$ cat src/rtl/uart_rx_capture.sv
// uart_rx_capture: 8N1 UART receiver with 16x oversampling, byte FIFO and
// sticky status flags (framing error, overrun, end-of-test character).
//
// state   | meaning
// --------+---------------------------------------------------------------
// S_IDLE  | line idle, waiting for a falling edge on the synchronized line
// S_START | inside start bit, confirm it is still low at mid-bit
// S_DATA  | sampling 8 data bits at mid-bit, LSB first
// S_STOP  | sampling the stop bit at mid-bit
// S_BREAK | stop bit was low; wait for the line to return high
module uart_rx_capture #(
    parameter int unsigned DIV        = 22,
    parameter int unsigned OVS        = 16,
    parameter int unsigned FIFO_DEPTH = 16,
    parameter logic [7:0]  EOT_CHAR   = 8'h04
) (
    input  logic                          CLK,
    input  logic                          RSTN,
    input  logic                          RXD,
    output logic [7:0]                    rx_data,
    output logic                          rx_valid,
    input  logic                          rx_ready,
    output logic [$clog2(FIFO_DEPTH):0]   fifo_count,
    output logic                          frame_err,
    output logic                          overrun,
    output logic                          eot,
    input  logic                          flag_clr
);

    localparam int unsigned DW = (DIV > 1) ? $clog2(DIV) : 1;
    localparam int unsigned TW = $clog2(OVS);
    localparam int unsigned AW = $clog2(FIFO_DEPTH);
    localparam int unsigned CW = $clog2(FIFO_DEPTH) + 1;

    localparam logic [DW-1:0] DIV_LAST = DW'(DIV - 1);
    localparam logic [TW-1:0] T_HALF   = TW'(OVS / 2 - 1);
    localparam logic [TW-1:0] T_FULL   = TW'(OVS - 1);
    localparam logic [CW-1:0] DEPTH_C  = CW'(FIFO_DEPTH);

    typedef enum logic [2:0] {
        S_IDLE  = 3'd0,
        S_START = 3'd1,
        S_DATA  = 3'd2,
        S_STOP  = 3'd3,
        S_BREAK = 3'd4
    } state_t;

    state_t          state_q, state_d;
    logic            sync1_q, sync2_q, rxs_prev_q;
    logic [DW-1:0]   div_q, div_d;
    logic [TW-1:0]   tcnt_q, tcnt_d;
    logic [2:0]      bitcnt_q, bitcnt_d;
    logic [7:0]      shreg_q, shreg_d;
    logic [AW-1:0]   wr_ptr_q, wr_ptr_d;
    logic [AW-1:0]   rd_ptr_q, rd_ptr_d;
    logic [CW-1:0]   cnt_q, cnt_d;
    logic            frame_err_q, frame_err_d;
    logic            overrun_q, overrun_d;
    logic            eot_q, eot_d;
    logic [7:0]      mem_q [FIFO_DEPTH];

    logic rxs, fall, tick, sample_mid, sample_bit;
    logic push, frame_set, pop, accept;

    assign rxs        = sync2_q;
    assign fall       = rxs_prev_q & ~rxs;
    assign tick       = (state_q != S_IDLE) && (div_q == DIV_LAST);
    assign sample_mid = tick && (tcnt_q == T_HALF);
    assign sample_bit = tick && (tcnt_q == T_FULL);

    // State register plus all datapath flops; everything returns to idle on reset.
    always_ff @(posedge CLK or negedge RSTN) begin
        if (!RSTN) begin
            state_q     <= S_IDLE;
            sync1_q     <= 1'b1;
            sync2_q     <= 1'b1;
            rxs_prev_q  <= 1'b1;
            div_q       <= '0;
            tcnt_q      <= '0;
            bitcnt_q    <= '0;
            shreg_q     <= '0;
            wr_ptr_q    <= '0;
            rd_ptr_q    <= '0;
            cnt_q       <= '0;
            frame_err_q <= 1'b0;
            overrun_q   <= 1'b0;
            eot_q       <= 1'b0;
        end else begin
            state_q     <= state_d;
            sync1_q     <= RXD;
            sync2_q     <= sync1_q;
            rxs_prev_q  <= sync2_q;
            div_q       <= div_d;
            tcnt_q      <= tcnt_d;
            bitcnt_q    <= bitcnt_d;
            shreg_q     <= shreg_d;
            wr_ptr_q    <= wr_ptr_d;
            rd_ptr_q    <= rd_ptr_d;
            cnt_q       <= cnt_d;
            frame_err_q <= frame_err_d;
            overrun_q   <= overrun_d;
            eot_q       <= eot_d;
        end
    end

    // Byte storage needs no reset: reads are masked while the FIFO is empty.
    always_ff @(posedge CLK) begin
        if (accept) begin
            mem_q[wr_ptr_q] <= shreg_q;
        end
    end

    // Next-state logic for the deframing FSM.
    always_comb begin
        state_d = state_q;
        unique case (state_q)
            S_IDLE:  if (fall) state_d = S_START;
            S_START: if (sample_mid) state_d = rxs ? S_IDLE : S_DATA;
            S_DATA:  if (sample_bit && (bitcnt_q == 3'd7)) state_d = S_STOP;
            S_STOP:  if (sample_bit) state_d = rxs ? S_IDLE : S_BREAK;
            S_BREAK: if (rxs) state_d = S_IDLE;
            default: state_d = S_IDLE;
        endcase
    end

    // Oversample divider, per-state tick count, bit count and shift register.
    always_comb begin
        div_d    = div_q;
        tcnt_d   = tcnt_q;
        bitcnt_d = bitcnt_q;
        shreg_d  = shreg_q;

        // Divider idles at 0, which also aligns it on the start-detect cycle.
        if (state_q == S_IDLE || tick) begin
            div_d = '0;
        end else begin
            div_d = div_q + DW'(1);
        end

        if (state_d != state_q) begin
            tcnt_d = '0;
        end else if (tick) begin
            tcnt_d = (tcnt_q == T_FULL) ? '0 : tcnt_q + TW'(1);
        end

        if (state_q == S_START && state_d == S_DATA) begin
            bitcnt_d = '0;
        end else if (state_q == S_DATA && sample_bit) begin
            bitcnt_d = bitcnt_q + 3'd1;
            shreg_d  = {rxs, shreg_q[7:1]};
        end
    end

    // Output decode: push/frame error events, FIFO bookkeeping and sticky flags.
    always_comb begin
        push      = (state_q == S_STOP) && sample_bit && rxs;
        frame_set = (state_q == S_STOP) && sample_bit && !rxs;
        pop       = (cnt_q != '0) && rx_ready;
        // A full FIFO still takes the byte when the head leaves in the same cycle.
        accept    = push && ((cnt_q < DEPTH_C) || pop);

        wr_ptr_d = wr_ptr_q + AW'(accept);
        rd_ptr_d = rd_ptr_q + AW'(pop);

        cnt_d = cnt_q;
        unique case ({accept, pop})
            2'b10:   cnt_d = cnt_q + CW'(1);
            2'b01:   cnt_d = cnt_q - CW'(1);
            default: cnt_d = cnt_q;
        endcase

        // Set has priority over clear so no event is lost to a coincident clear.
        frame_err_d = frame_set                      | (frame_err_q & ~flag_clr);
        overrun_d   = (push && !accept)              | (overrun_q   & ~flag_clr);
        eot_d       = (push && shreg_q == EOT_CHAR)  | (eot_q       & ~flag_clr);
    end

    assign rx_valid   = (cnt_q != '0);
    assign rx_data    = rx_valid ? mem_q[rd_ptr_q] : 8'h00;
    assign fifo_count = cnt_q;
    assign frame_err  = frame_err_q;
    assign overrun    = overrun_q;
    assign eot        = eot_q;

endmodule

$ cat config.mk
export PLATFORM = asap7
export DESIGN_NAME = uart_rx_capture
export DESIGN_NICKNAME = d
export VERILOG_FILES = /design/src/rtl/uart_rx_capture.sv
export SDC_FILE = /design/constraint.sdc
export NUM_CORES = 1
export LEC_CHECK = 0
export ABC_AREA = 1
export ABC_CLOCK_PERIOD_IN_PS = 240
export BUFFER_PORTS_ARGS = -buffer_cell BUFx4_ASAP7_75t_R
export CAP_MARGIN = 10
export CORE_ASPECT_RATIO = 1.5
export CORE_MARGIN = 2
export CORE_UTILIZATION = 55
export CORNER = BC
export DETAILED_ROUTE_END_ITERATION = 10
export PLACE_DENSITY = 0.76
export SLEW_MARGIN = 10
export SYNTH_ARGS = -nofsm -noshare
export SYNTH_HDL_FRONTEND = slang
export SYNTH_SLANG_ARGS = --single-unit
$ cat constraint.sdc
# times in ps, capacitances in fF
create_clock -name CLK -period 240 [get_ports CLK]
set_input_delay 36 -clock CLK [delete_from_list [all_inputs] [get_ports CLK]]
set_output_delay 36 -clock CLK [all_outputs]
set_load 2 [all_outputs]
Word level (Yosys, flattened, before mapping) --
Memories as Yosys holds them, arrays and structs flattened. Cells that the tools add are included.
Storage, ports and cells: register bits after elaboration 42, RAM bits 128, bits of input ports 5, output and inout bits 17, word-level logic and storage cells 88, memories 1
Memory list:
- mem_q | depth 16, bits a word 8, rd ports 1, clocked after Yosys merged registers in 0, wr ports 1, line 60 | logic [7:0] mem_q [FIFO_DEPTH];
Operators by class: add/sub/neg operators 7, order comparisons 1, equality and inequality tests 13, mux-type cells 18, bitwise operators 10, reductions and logical operators 24
Operator list (count):
- $mux W3 | 8
- $pmux W3 S5 | 1
- $logic_and A1 B1 Y1 | 13
- $mux W4 | 3
- $add A5 B1 Y5 const B | 2
- $pmux W5 S2 | 1
- $eq A3 B2 Y1 const B | 3
- $add A4 B1 Y4 | 2
- $eq A8 B3 Y1 const B | 1
- $mux W8 | 1
- $eq A3 B3 Y1 const B | 2
- $reduce_bool A2 Y1 | 3
- $eq A5 B5 Y1 const B | 1
- $lt A5 B5 Y1 const B | 1
- $mux W5 | 1
- $reduce_bool A5 Y1 | 1
- $sub A5 B1 Y5 const B | 1
- $add A4 B1 Y4 const B | 1
- $and A1 B1 Y1 | 4
- $eq A4 B3 Y1 const B | 1
- $eq A4 B4 Y1 const B | 1
- $add A3 B1 Y3 const B | 1
- $eq A3 B1 Y1 const B | 1
- $logic_not A3 Y1 | 1
- other kinds (11) | 18

Depth between registers and ports, before layout --
Gate-level depths: netlist of the first run.
word-level depth 10, depth in mapped cells 13, gate-level depth less buffers 12

Worst setup path before layout of the first run --
Ideal clock, no wire load.
path kind register -> register, start point register state_q[1], end point register cnt_q[3] (netlist: fifo_count[3]), library setup time 14.7 ps, data arrival time 265.8 ps, data required time 225.3 ps, setup slack -40.5 ps, cell stages (with the launch flop) 12, buffers on the path 0, period minus slack after synthesis 280.5 ps, path through DFFASRHQNx1 INVx1 AND3x2 INVx2 NOR3x2 AOI21x1 FAx1 INVx1 FAx1 XNOR2x2 NAND2x1 XOR2x2
On the way: cells in the longest elaborated chain, start to end 8, elaborated cells on any way between the ends 11, those cells by class eq/ne (3); mux (1); reduce/logical (7)
Ends and longest elaborated chain:
- start, declared | line 48 | state_t state_q, state_d;
- start signal, assigned | line 89 | state_q <= state_d;
- $reduce_bool A3 Y1 | line 67 | assign tick = (state_q != S_IDLE) && (div_q == DIV_LAST);
- $logic_and A1 B1 Y1 | line 67
- $logic_and A1 B1 Y1 | line 69 | assign sample_bit = tick && (tcnt_q == T_FULL);
- $logic_and A1 B1 Y1 * (2 in a row) | line 156 | push = (state_q == S_STOP) && sample_bit && rxs;
- $logic_and A1 B1 Y1 * | line 160 | accept = push && ((cnt_q < DEPTH_C) || pop);
- $eq A2 B1 Y1 or $eq A2 B2 Y1 (tied branches) | line 166 | unique case ({accept, pop})
- $pmux W5 S2 or $reduce_bool A2 Y1 (tied branches)
- end signal, assigned | line 99 | cnt_q <= cnt_d;
- end, declared | line 56 | logic [CW-1:0] cnt_q, cnt_d;
Every way passes the cells marked *; elsewhere a longest branch is shown, timed or not. A chain may end at the register's enable or synchronous reset.

Final worst setup path of the first run --
start point register rd_ptr_q[1], end point output rx_data[1]
On the way: cells in the longest elaborated chain, start to end 2
Ends and longest elaborated chain:
- start, declared | line 55 | logic [AW-1:0] rd_ptr_q, rd_ptr_d;
- start signal, assigned | line 98 | rd_ptr_q <= rd_ptr_d;
- $mem_v2 Z16 W8
- $mux W8 | line 179 | assign rx_data = rx_valid ? mem_q[rd_ptr_q] : 8'h00;
- end, declared | line 20 | output logic [7:0] rx_data,
Every way passes these cells.

==> impl_metrics.env, run 1 <==
export IMPL_internal_power_mw=2.459
export IMPL_max_vdd_ir_drop_v=0.007455
export IMPL_cts_sinks=170
export IMPL_coreArea_um2=247.4
export IMPL_arrival_ps=268
export IMPL_drt_vias_per_instance=7.388
export IMPL_ys_async_sr_fraction_pct=24.71
export IMPL_synthTopCellsByCount="287 x AO21x1, 153 x NAND2x1, 133 x NAND3x1, 128 x DFFHQNx1, 67 x BUFx2"
export IMPL_nets=1235
export IMPL_hold_depth=3
export IMPL_timing_hold_ws_ps=5.406
export IMPL_clk_pin_slew_ps=13
export IMPL_syn_inst=1031
export IMPL_grt_pass1_wl_um=4662
export IMPL_setup_tns_ps=-2523
export IMPL_wl_m3_um=1883
export IMPL_cts_root_buf="BUFx4"
export IMPL_die_h_um=23.51
export IMPL_slew_viol_final=0
export IMPL_gr_usage_m4_pct=2.199
export IMPL_wl_m4_um=360
export IMPL_fin_crit_sh_pct=126.5
export IMPL_power_leakage_nw=123.6
export IMPL_pre_cts_ws_ps=-17.42
export IMPL_dr_first_iter_drc_count=254
export IMPL_io_buffers=21
export IMPL_htree_levels=4
export IMPL_synth_distinct_cells=34
export IMPL_seq_power_share_pct=29.5
export IMPL_avgSynthCellArea_um2=0.1353
export IMPL_via_count=10210
export IMPL_synth_area_top_cells="DFFHQNx1 27%, AO21x1 18%, NAND3x1 15%"
export IMPL_final_setup_viol_count=141
export IMPL_drive_gt1_share_pct=29.27
export IMPL_grt_busiest_layer="M3"
export IMPL_num_rows=71
export IMPL_cp_required_ps=204
export IMPL_clkPwrFrac_pct=23.7
export IMPL_grt_usage_pct=9.130
export IMPL_cts_tree="done"
export IMPL_die_width_um=17.00
export IMPL_power_switching_mw=1.267
export IMPL_setup_slack_ps=-63.57
export IMPL_drc=0
export IMPL_area_delta_synth_final_pct=25.65
export IMPL_r2r_cells=13
export IMPL_drt_pass1_iterations=4
export IMPL_setup_worst_path_start_class="register"
export IMPL_cap_viol_max_count=0
export IMPL_syn_cell_area_um2=139.5
export IMPL_timing_final_crit_period_ps=303.6
export IMPL_antenna_left=0
export IMPL_finalInstanceArea_um2=175.3
export IMPL_max_slew_margin_rel_pct=67.04
export IMPL_p_comb_share_pct=46.8
export IMPL_ios=22
export IMPL_place_gp_congestion=0.5465
export IMPL_critPathMaxFanout=19
export IMPL_grt_util_m3_pct=20.84
export IMPL_cp_end_kind="output port"
export IMPL_post_dp_hpwl_um=1731
export IMPL_worstMarginPinSlew_ps=105.5
export IMPL_wl_per_cell_um=2.412
export IMPL_hp_class="primary input to register"
export IMPL_grt_overflow_total=0
export IMPL_finalHoldViolCount=0
export IMPL_routedLengthm2_um=1012
export IMPL_numCtsBuffers=17
export IMPL_yosys_warnings=1
export IMPL_yosys_area_top_type="DFFHQNx1"
export IMPL_grt_util_m2_pct=18.86
export IMPL_power_density_mw_per_mm2=21250
export IMPL_synth_top_area_share_pct=26.75
export IMPL_synth_flop_cell="DFFHQNx1"
export IMPL_maxClockFrequency_mhz=3294
export IMPL_die_area_um2=399.7
export IMPL_place_area_um2=150.8
export IMPL_num_antenna_cells=0
export IMPL_status="finished with violations"
export IMPL_ys_ff_latch=170
export IMPL_worst_setup_path_type="register to output port"
export IMPL_violations="negative setup slack"
export IMPL_ys_seq_area_share_pct=38.16
export IMPL_yosysMostFrequentCell="AO21x1"
export IMPL_finalClockSkew_ps=4.819
export IMPL_initial_core_util_pct=56.39
export IMPL_rsz0062_at_grt="true"
export IMPL_grt_max_degree=45
export IMPL_switching_share_pct=34.00
export IMPL_clk_latency_ps=66
export IMPL_clk_path_buf_depth=2
export IMPL_routed_wl_um=3334
export IMPL_grt_pass1_vias=9072
-- cell families after synthesis --
family                   count (synthesis)  share of synthesized area [%]
AND/OR/NAND/NOR                        361                          30.86
AO/OA/AOI/OAI                          335                          21.77
flip-flops                             170                          38.16
buffers and inverters                  144                          6.814
XOR/XNOR                                18                          2.069
adder cells (fa/ha/maj)                  2                         0.2926
other                                    1                        0.03135
-- per-layer routing --
metal / part of all wire [%] / vias to the layer above
M2: 30 / 5670
M6: 0 / 0
M1: - / 3788
M3: 56 / 674
M7: 0 / -
M5: 2.3 / 0
M4: 11 / 78
-- area by class of cell --
type / count / area [um2]
clock buffer: 25 / 4.126
clock inverter: 6 / 0.4520
fill: 1036 / 72.11
inverter: 55 / 2.566
multi-input combinational: 717 / 80.00
sequential: 170 / 53.25
tap: 142 / 4.141
tie: 42 / 1.837
timing repair buffer: 225 / 28.93
-- worst max-delay path, stage by stage, from the launching register on --
cell and delay, ps:
DFFASRHQNx1 44, INVx1 14, BUFx6f 20, AO21x1 22, AO21x1 18, OA21x2 14, AO21x1 17, AOI21x1 11
OA21x2 18, BUFx4 18
-- state kept, by name, indices dropped and copies added, names as in the netlist, 3 cells and up --
signal      flops
mem_q         128
shreg_q         8
div_q           5
fifo_count      5
rd_ptr_q        4
tcnt_q          4
wr_ptr_q        4
bitcnt_q        3
state_q         3
-- power by group through the flow --
stage	registers (mW)	logic (mW)	clock network, mW
floorplan	1.14	1.19	0
global placement	1.13	1.56	0
detailed placement	1.13	1.57	0
CTS	1.10	1.60	0.882
global route	1.10	1.80	0.919
finish	1.10	1.74	0.883
-- layout by cell type, fill, tap and decap left out, drive strengths merged --
master | netlist | final
OA21 | 25 | 25
OAI21 | 2 | 2
NOR2 | 28 | 28
BUF | 89 | 250
DFFASRHQN | 42 | 42
OR4 | 1 | 1
NOR3 | 8 | 9
XOR2 | 17 | 17
AND4 | 2 | 2
AO32 | 3 | 3
XNOR2 | 1 | 1
DFFHQN | 128 | 128
NAND2 | 155 | 155
AOI21 | 17 | 17
AND3 | 11 | 11
OR3 | 1 | 1
AND5 | 1 | 1
NAND3 | 134 | 134
FA | 2 | 2
OR2 | 1 | 1
INV | 55 | 61
TIEHI | 1 | 42
AND2 | 19 | 19
AO21 | 287 | 287
AOI22 | 1 | 1
-- worst paths after layout --
kind | slack [ps] | startpoint | to
worst max-delay path | -64 | rd_ptr_q[1]$_DFF_PN0_ | rx_data[1]
worst min-delay path | 5 | rx_ready | overrun$_DFF_PN0_
worst max register to register | -25 | div_q[1]$_DFF_PN0_ | mem_q[4][0]$_DFFE_PP_
worst min register to register | 32 | sync1_q$_DFF_PN1_ | rxs$_DFF_PN1_
max in group asynchronous | 164 | RSTN | eot$_DFF_PN0_
min in group asynchronous | 13 | RSTN | tcnt_q[1]$_DFFE_PN0P_
-- repair_timing --
item | in CTS | in global routing
pin swaps | 24 | 46
setup endpoints to repair | 134 | 148
hold endpoints to repair | 46 | 9
gates cloned | 20 | 10
setup buffers | 34 | 45
gates resized for setup | 84 | 92
hold buffers | 7 | 1
-- through the flow --
stage	std cells	utilization (%)	power [mW]
floorplan	1072	-	2.324
global placement	1241	60.95	2.692
detailed placement	1241	60.95	2.698
CTS	1333	66.77	3.575
global route	1382	70.85	3.817
finish	1382	70.85	3.726
Note: power is estimated with default switching activity, not from simulation.
==> run 2, diff against run 1 <==
ABC_AREA = 0   (was 1)
CORE_MARGIN = 1   (was 2)
CORE_UTILIZATION = 40   (was 55)
PLACE_DENSITY = default   (was 0.76)
==> run 2 against run 1 <==
Net effect: the run still ends with negative setup slack unresolved; routed wire length is 21% lower; combinational power is 14% lower; sequential cell count stayed put; setup slack better by 1.0 ps; sequential power hardly changed; worst hold slack worse by 2.4 ps; critical endpoint is now rx_data[2].
==> impl_metrics.env, run 2 <==
export IMPL_internal_power_mw=2.631
export IMPL_yosys_warnings=1
export IMPL_syn_cell_area_um2=123.7
export IMPL_cp_required_ps=204
export IMPL_grt_overflow_total=0
export IMPL_setup_tns_ps=-516.1
export IMPL_dr_first_iter_drc_count=198
export IMPL_largest_reg_flops=128
export IMPL_grt_usage_pct=7.873
export IMPL_die_width_um=16.36
export IMPL_max_slew_margin_rel_pct=57.11
export IMPL_setup_slack_ps=-62.54
export IMPL_drt_pass1_iterations=4
export IMPL_yosys_area_top_type="DFFHQNx1"
export IMPL_area_delta_synth_final_pct=19.29
export IMPL_max_flop_register="mem_q"
export IMPL_max_vdd_ir_drop_v=0.009465
export IMPL_switching_share_pct=31.48
export IMPL_place_area_um2=134.4
export IMPL_largestRegisters="mem_q x128, shreg_q x8"
export IMPL_worstMarginPinSlew_ps=137.2
export IMPL_crit_family="compound AO/OA/AOI/OAI gates"
export IMPL_grt_pass1_vias=7293
export IMPL_post_dp_hpwl_um=1692
export IMPL_drive_gt1_share_pct=40.80
export IMPL_num_rows=79
export IMPL_cts_root_buf="BUFx8"
export IMPL_multiInputGateArea_um2=64.55
export IMPL_arrival_ps=267
export IMPL_die_area_um2=385.1
export IMPL_rsz0062_at_grt="true"
export IMPL_cts_sinks=170
export IMPL_stdcell_count=1229
export IMPL_pre_cts_ws_ps=-15.99
export IMPL_finish_utilization_pct=48.36
export IMPL_slew_viol_final=0
export IMPL_final_cell_mix="134 x NAND2x1, 128 x DFFHQNx1, 92 x INVx1"
export IMPL_clk_path_buf_depth=2
export IMPL_timing_final_crit_period_ps=302.5
export IMPL_violations="negative setup slack"
export IMPL_finalClockSkew_ps=6.348
export IMPL_ios=22
export IMPL_finalPower_mw=3.840
export IMPL_worst_setup_path_type="register to output port"
export IMPL_routed_wl_um=2622
export IMPL_mostFrequentLayoutCell="NAND2x1"
export IMPL_cap_viol_max_count=0
export IMPL_clk_pin_slew_ps=10
export IMPL_place_gp_congestion=0.5520
export IMPL_grt_max_degree=45
export IMPL_power_leakage_nw=100.2
export IMPL_die_h_um=23.54
export IMPL_timing_hold_ws_ps=2.986
export IMPL_fillers=1557
export IMPL_setup_worst_path_start_class="register"
export IMPL_num_antenna_cells=0
export IMPL_ys_ff_latch=170
export IMPL_drc=0
export IMPL_dp_cells=1160
export IMPL_coreArea_um2=305.2
export IMPL_ys_seq_area_share_pct=43.03
export IMPL_cts_tree="done"
export IMPL_initial_core_util_pct=40.54
export IMPL_synth_distinct_cells=34
export IMPL_finalHoldViolCount=0
export IMPL_crit_slowest_cell="DFFASRHQNx1"
export IMPL_hp_class="primary input to register"
export IMPL_synthTopCellsByCount="137 x NAND2x1, 128 x DFFHQNx1, 94 x INVx1, 87 x OA21x2, 70 x AND2x2"
export IMPL_crit_chain="BUFx10 > NAND2x1 > OA211x2 > AO21x1 > OA211x2 > OA21x2 > BUFx4"
export IMPL_clk_latency_ps=62
export IMPL_wl_per_cell_um=2.133
export IMPL_seq_power_share_pct=29.2
export IMPL_numCtsBuffers=17
export IMPL_nets=1065
export IMPL_io_buffers=21
export IMPL_avgSynthCellArea_um2=0.1326
export IMPL_final_setup_viol_count=19
export IMPL_finalInstanceArea_um2=147.6
export IMPL_critPathMaxFanout=44
export IMPL_slowest_delay_ps=48
export IMPL_clkPwrFrac_pct=31.8
export IMPL_drt_vias_per_instance=6.775
export IMPL_yosysMostFrequentCell="NAND2x1"
export IMPL_via_count=8327
export IMPL_synth_flop_cell="DFFHQNx1"
export IMPL_grt_pass1_wl_um=3759
export IMPL_cpMostUsedCell="OA211x2"
export IMPL_fin_crit_sh_pct=126.1
export IMPL_syn_inst=933
export IMPL_ys_async_sr_fraction_pct=24.71
export IMPL_p_comb_share_pct=39.0
export IMPL_crit_buf_inv=2
export IMPL_regArea_um2=53.25
export IMPL_htree_levels=4
export IMPL_status="finished with violations"
export IMPL_maxClockFrequency_mhz=3305
export IMPL_synth_area_top_cells="DFFHQNx1 30%, DFFASRHQNx1 13%, NAND2x1 9.7%"
export IMPL_power_switching_mw=1.209
export IMPL_antenna_left=0
export IMPL_power_density_mw_per_mm2=26010
export IMPL_cp_end_kind="output port"
export IMPL_synth_top_area_share_pct=30.16
run 2: cell type report:
class                      instances  share of cell area [%]
timing repair buffer             120                   8.346
clock inverter                     9                  0.5136
tie                               42                   1.245
clock buffer                      23                   4.168
multi-input combinational        613                   43.73
tap                              158                   3.121
sequential                       170                   36.07
inverter                          94                   2.805
run 2: what timing repair did:
item / in CTS / in global routing
cloned: 0 / 15
hold endpoints to repair: 43 / 0
hold buffers: 6 / 0
gates resized for setup: 8 / 47
setup endpoints to repair: 144 / 90
setup buffers: 5 / 11
pin swaps: 11 / 13
run 2: metal layers:
metal | vias up | routed length (um) | global-route usage [%] | part of all wire (%)
M1 | 3295 | - | - | -
M2 | 4736 | 967 | 16.01 | 37
M3 | 276 | 1470 | 17.84 | 56
M4 | 20 | 143 | 1.781 | 5.5
M5 | 0 | 40 | 2.379 | 1.5
M6 | 0 | 0 | 0 | 0
M7 | - | 0 | 0 | 0
run 2: power groups by stage:
stage | clock network, mW | registers (mW) | logic (mW)
2_1_floorplan | 0 | 1.16 | 1.10
3_3_place_gp | 0 | 1.15 | 1.47
3_5_place_dp | 0 | 1.15 | 1.47
4_1_cts | 1.23 | 1.13 | 1.49
5_1_grt | 1.27 | 1.13 | 1.56
6_report | 1.22 | 1.12 | 1.50
run 2: cells by family (layout without fill, tap and decap cells):
family                     Yosys count  in the layout  synth area share [%]
AOI/OAI and AO/OA                  232            232                 20.89
and+or+nand+nor                    349            361                 25.58
DFF                                170            170                 43.03
adders and majority gates            2              2                0.3299
other                                1             42               0.03535
buffers and inverters              161            246                 7.800
xor gates and xnor gates            18             18                 2.333
run 2: final timing paths:
path / slack, ps / depth (start not counted) / endpoint / start
max reg2reg: -12 / 10 / fifo_count[3]$_DFFE_PN0P_ / tcnt_q[1]$_DFFE_PN0P_
min in group asynchronous: 10 / 3 / div_q[2]$_DFF_PN0_ / RSTN
min reg2reg: 31 / 1 / rxs$_DFF_PN1_ / sync1_q$_DFF_PN1_
min: 3 / 3 / sync1_q$_DFF_PN1_ / RXD
max in group asynchronous: 173 / 3 / sync1_q$_DFF_PN1_ / RSTN
max: -63 / 7 / rx_data[2] / rd_ptr_q[1]$_DFF_PN0_
run 2: worst register-to-register path, stage delays in order, from the launching register on:
cell and delay [ps]:
DFFASRHQNx1 43, OR4x1 30, OR5x1 29, OAI21x1 13
INVx2 9, FAx1 20, INVx1 15, FAx1 26
NOR3x1 13, AO21x1 18, XNOR2x2 20
==> run 3, diff against run 2 <==
PLACE_DENSITY = 0.62   (was default)
==> run 3 against run 2 <==
Net effect: the run still ends with negative setup slack unresolved; cell area shrank 0.90%; critical path depth grew 1; die area stayed put; sequential cell count unchanged; register-to-register slack barely moved; global-route usage decreased by 0.075 points; combinational power rose by 7%; critical path type unchanged; critical endpoint unchanged.
==> impl_metrics.env, run 3 (same netlist as run 2, synthesis figures left out) <==
export IMPL_place_area_um2=134.3
export IMPL_setup_tns_ps=-432.8
export IMPL_largestRegisters="mem_q x128, shreg_q x8"
export IMPL_grt_busiest_layer="M3"
export IMPL_cts_tree="done"
export IMPL_dp_cells=1158
export IMPL_grt_pass1_vias=7163
export IMPL_clk_pin_slew_ps=11
export IMPL_power_density_mw_per_mm2=27260
export IMPL_grt_pass1_wl_um=3765
export IMPL_finish_utilization_pct=47.92
export IMPL_mostFrequentLayoutCell="NAND2x1"
export IMPL_antenna_left=0
export IMPL_r2r_setup_slack_ps=-11
export IMPL_wl_m3_um=1410
export IMPL_max_vdd_ir_drop_v=0.01118
export IMPL_slew_viol_final=0
export IMPL_regToRegStartpoint="tcnt_q[3]$_DFFE_PN0P_"
export IMPL_fillers=1582
export IMPL_timing_hold_ws_ps=4.844
export IMPL_setup_worst_path_start_class="register"
export IMPL_fin_crit_sh_pct=122.9
export IMPL_finalClockSkew_ps=5.245
export IMPL_coreArea_um2=305.2
export IMPL_r2r_end="fifo_count[3]$_DFFE_PN0P_"
export IMPL_cp_end_kind="output port"
export IMPL_multiInputGateArea_um2=62.50
export IMPL_stdcell_count=1222
export IMPL_pre_cts_ws_ps=-17.41
export IMPL_wl_m4_um=133
export IMPL_grt_usage_pct=7.798
export IMPL_drc=0
export IMPL_ios=22
export IMPL_area_delta_synth_final_pct=18.22
export IMPL_place_gp_congestion=0.5474
export IMPL_violations="negative setup slack"
export IMPL_grt_util_m2_pct=16.41
export IMPL_cp_required_ps=204
export IMPL_final_cell_mix="137 x NAND2x1, 128 x DFFHQNx1, 92 x INVx1"
export IMPL_gr_usage_m4_pct=1.699
export IMPL_crit_start="rd_ptr_q[1]$_DFF_PN0_"
export IMPL_finalInstanceArea_um2=146.3
export IMPL_finalHoldViolCount=0
export IMPL_grt_util_m3_pct=17.40
export IMPL_setup_slack_ps=-55.06
export IMPL_clk_latency_ps=60
export IMPL_arrival_ps=259
export IMPL_worst_setup_path_type="register to output port"
export IMPL_initial_core_util_pct=40.54
export IMPL_drt_vias_per_instance=6.755
export IMPL_post_dp_hpwl_um=1720
export IMPL_hp_class="primary input to register"
export IMPL_die_width_um=16.36
export IMPL_regArea_um2=53.25
export IMPL_die_h_um=23.54
export IMPL_timing_final_crit_period_ps=295.1
export IMPL_grt_overflow_total=0
export IMPL_drive_gt1_share_pct=40.13
export IMPL_via_count=8254
export IMPL_num_rows=79
export IMPL_nets=1058
export IMPL_wl_per_cell_um=2.084
export IMPL_io_buffers=21
export IMPL_num_antenna_cells=0
export IMPL_rsz0062_at_grt="true"
export IMPL_critPathMaxFanout=11
export IMPL_dr_first_iter_drc_count=154
export IMPL_worstMarginPinSlew_ps=120.6
export IMPL_max_slew_margin_rel_pct=62.33
export IMPL_largest_reg_flops=128
export IMPL_clk_path_buf_depth=2
export IMPL_cts_sinks=170
export IMPL_routedLengthm2_um=960
export IMPL_crit_end="rx_data[2]"
export IMPL_cts_root_buf="BUFx8"
export IMPL_maxClockFrequency_mhz=3389
export IMPL_finalPower_mw=3.988
export IMPL_status="finished with violations"
export IMPL_max_flop_register="mem_q"
export IMPL_numCtsBuffers=17
export IMPL_r2r_cells=10
export IMPL_min_from="RXD"
export IMPL_die_area_um2=385.1
export IMPL_cap_viol_max_count=0
export IMPL_drt_pass1_iterations=4
export IMPL_routed_wl_um=2547
export IMPL_htree_levels=4
export IMPL_power_leakage_nw=97.43
export IMPL_final_setup_viol_count=11
export IMPL_grt_max_degree=43
-- run 3: cell count changes in the layout (fill, tap and decap cells not counted), moves of 2 or more --
cell     before  now
AND2x2       51   70
AND2x4       19    0
BUFx3        69   63
BUFx6f       20   26
BUFx4        21   17
BUFx4f        2    5
NAND2x1     134  137
NAND2x2       3    0
OR2x2        11    8
BUFx10        2    0
BUFx12f       1    3
BUFx8         3    1
OR2x6        10    8
-- run 3: what timing repair did --
action	CTS	global route
setup buffers	5	13
resized for setup	8	26
gates cloned	0	9
endpoints found under the setup margin	146	113
pin swaps	6	5
endpoints found under the hold margin	41	5
hold buffers	4	1
-- run 3: layout make-up --
cell class,instances,area share (%)
clock buffer,23,4.425
clock inverter,9,0.5083
inverter,94,2.831
multi-input combinational,607,42.73
sequential,170,36.40
tap,158,3.150
tie,42,1.256
timing repair buffer,119,8.701
-- run 3: power by group --
part           total [mW]  internal (mW)  switching, mW
combinational        1.60          0.887          0.714
clock                1.27          0.787          0.479
sequential           1.12           1.08         0.0395
-- run 3: layer usage --
layer	part of all wire, %	vias up
M7	0	-
M6	0	0
M5	1.6	0
M4	5.2	22
M3	55	266
M2	38	4691
M1	-	3275
-- run 3: worst min-delay path by stage --
stage                     depth (start not counted)            endpoint
after floorplan                                   0       rxs$_DFF_PN1_
after global placement                            1       rxs$_DFF_PN1_
final                                             3   sync1_q$_DFF_PN1_
after global routing                              3   sync1_q$_DFF_PN1_
after detailed placement                          1       rxs$_DFF_PN1_
after CTS                                         2  div_q[0]$_DFF_PN0_
-- run 3: worst max-delay path, cell delays in order, from the launching register on --
cell,delay [ps]
DFFASRHQNx1,48
BUFx6f,20
BUFx3,16
NAND2x1,5
OA211x2,25
OR3x1,20
OA211x2,25
OA21x2,17
BUFx4,19
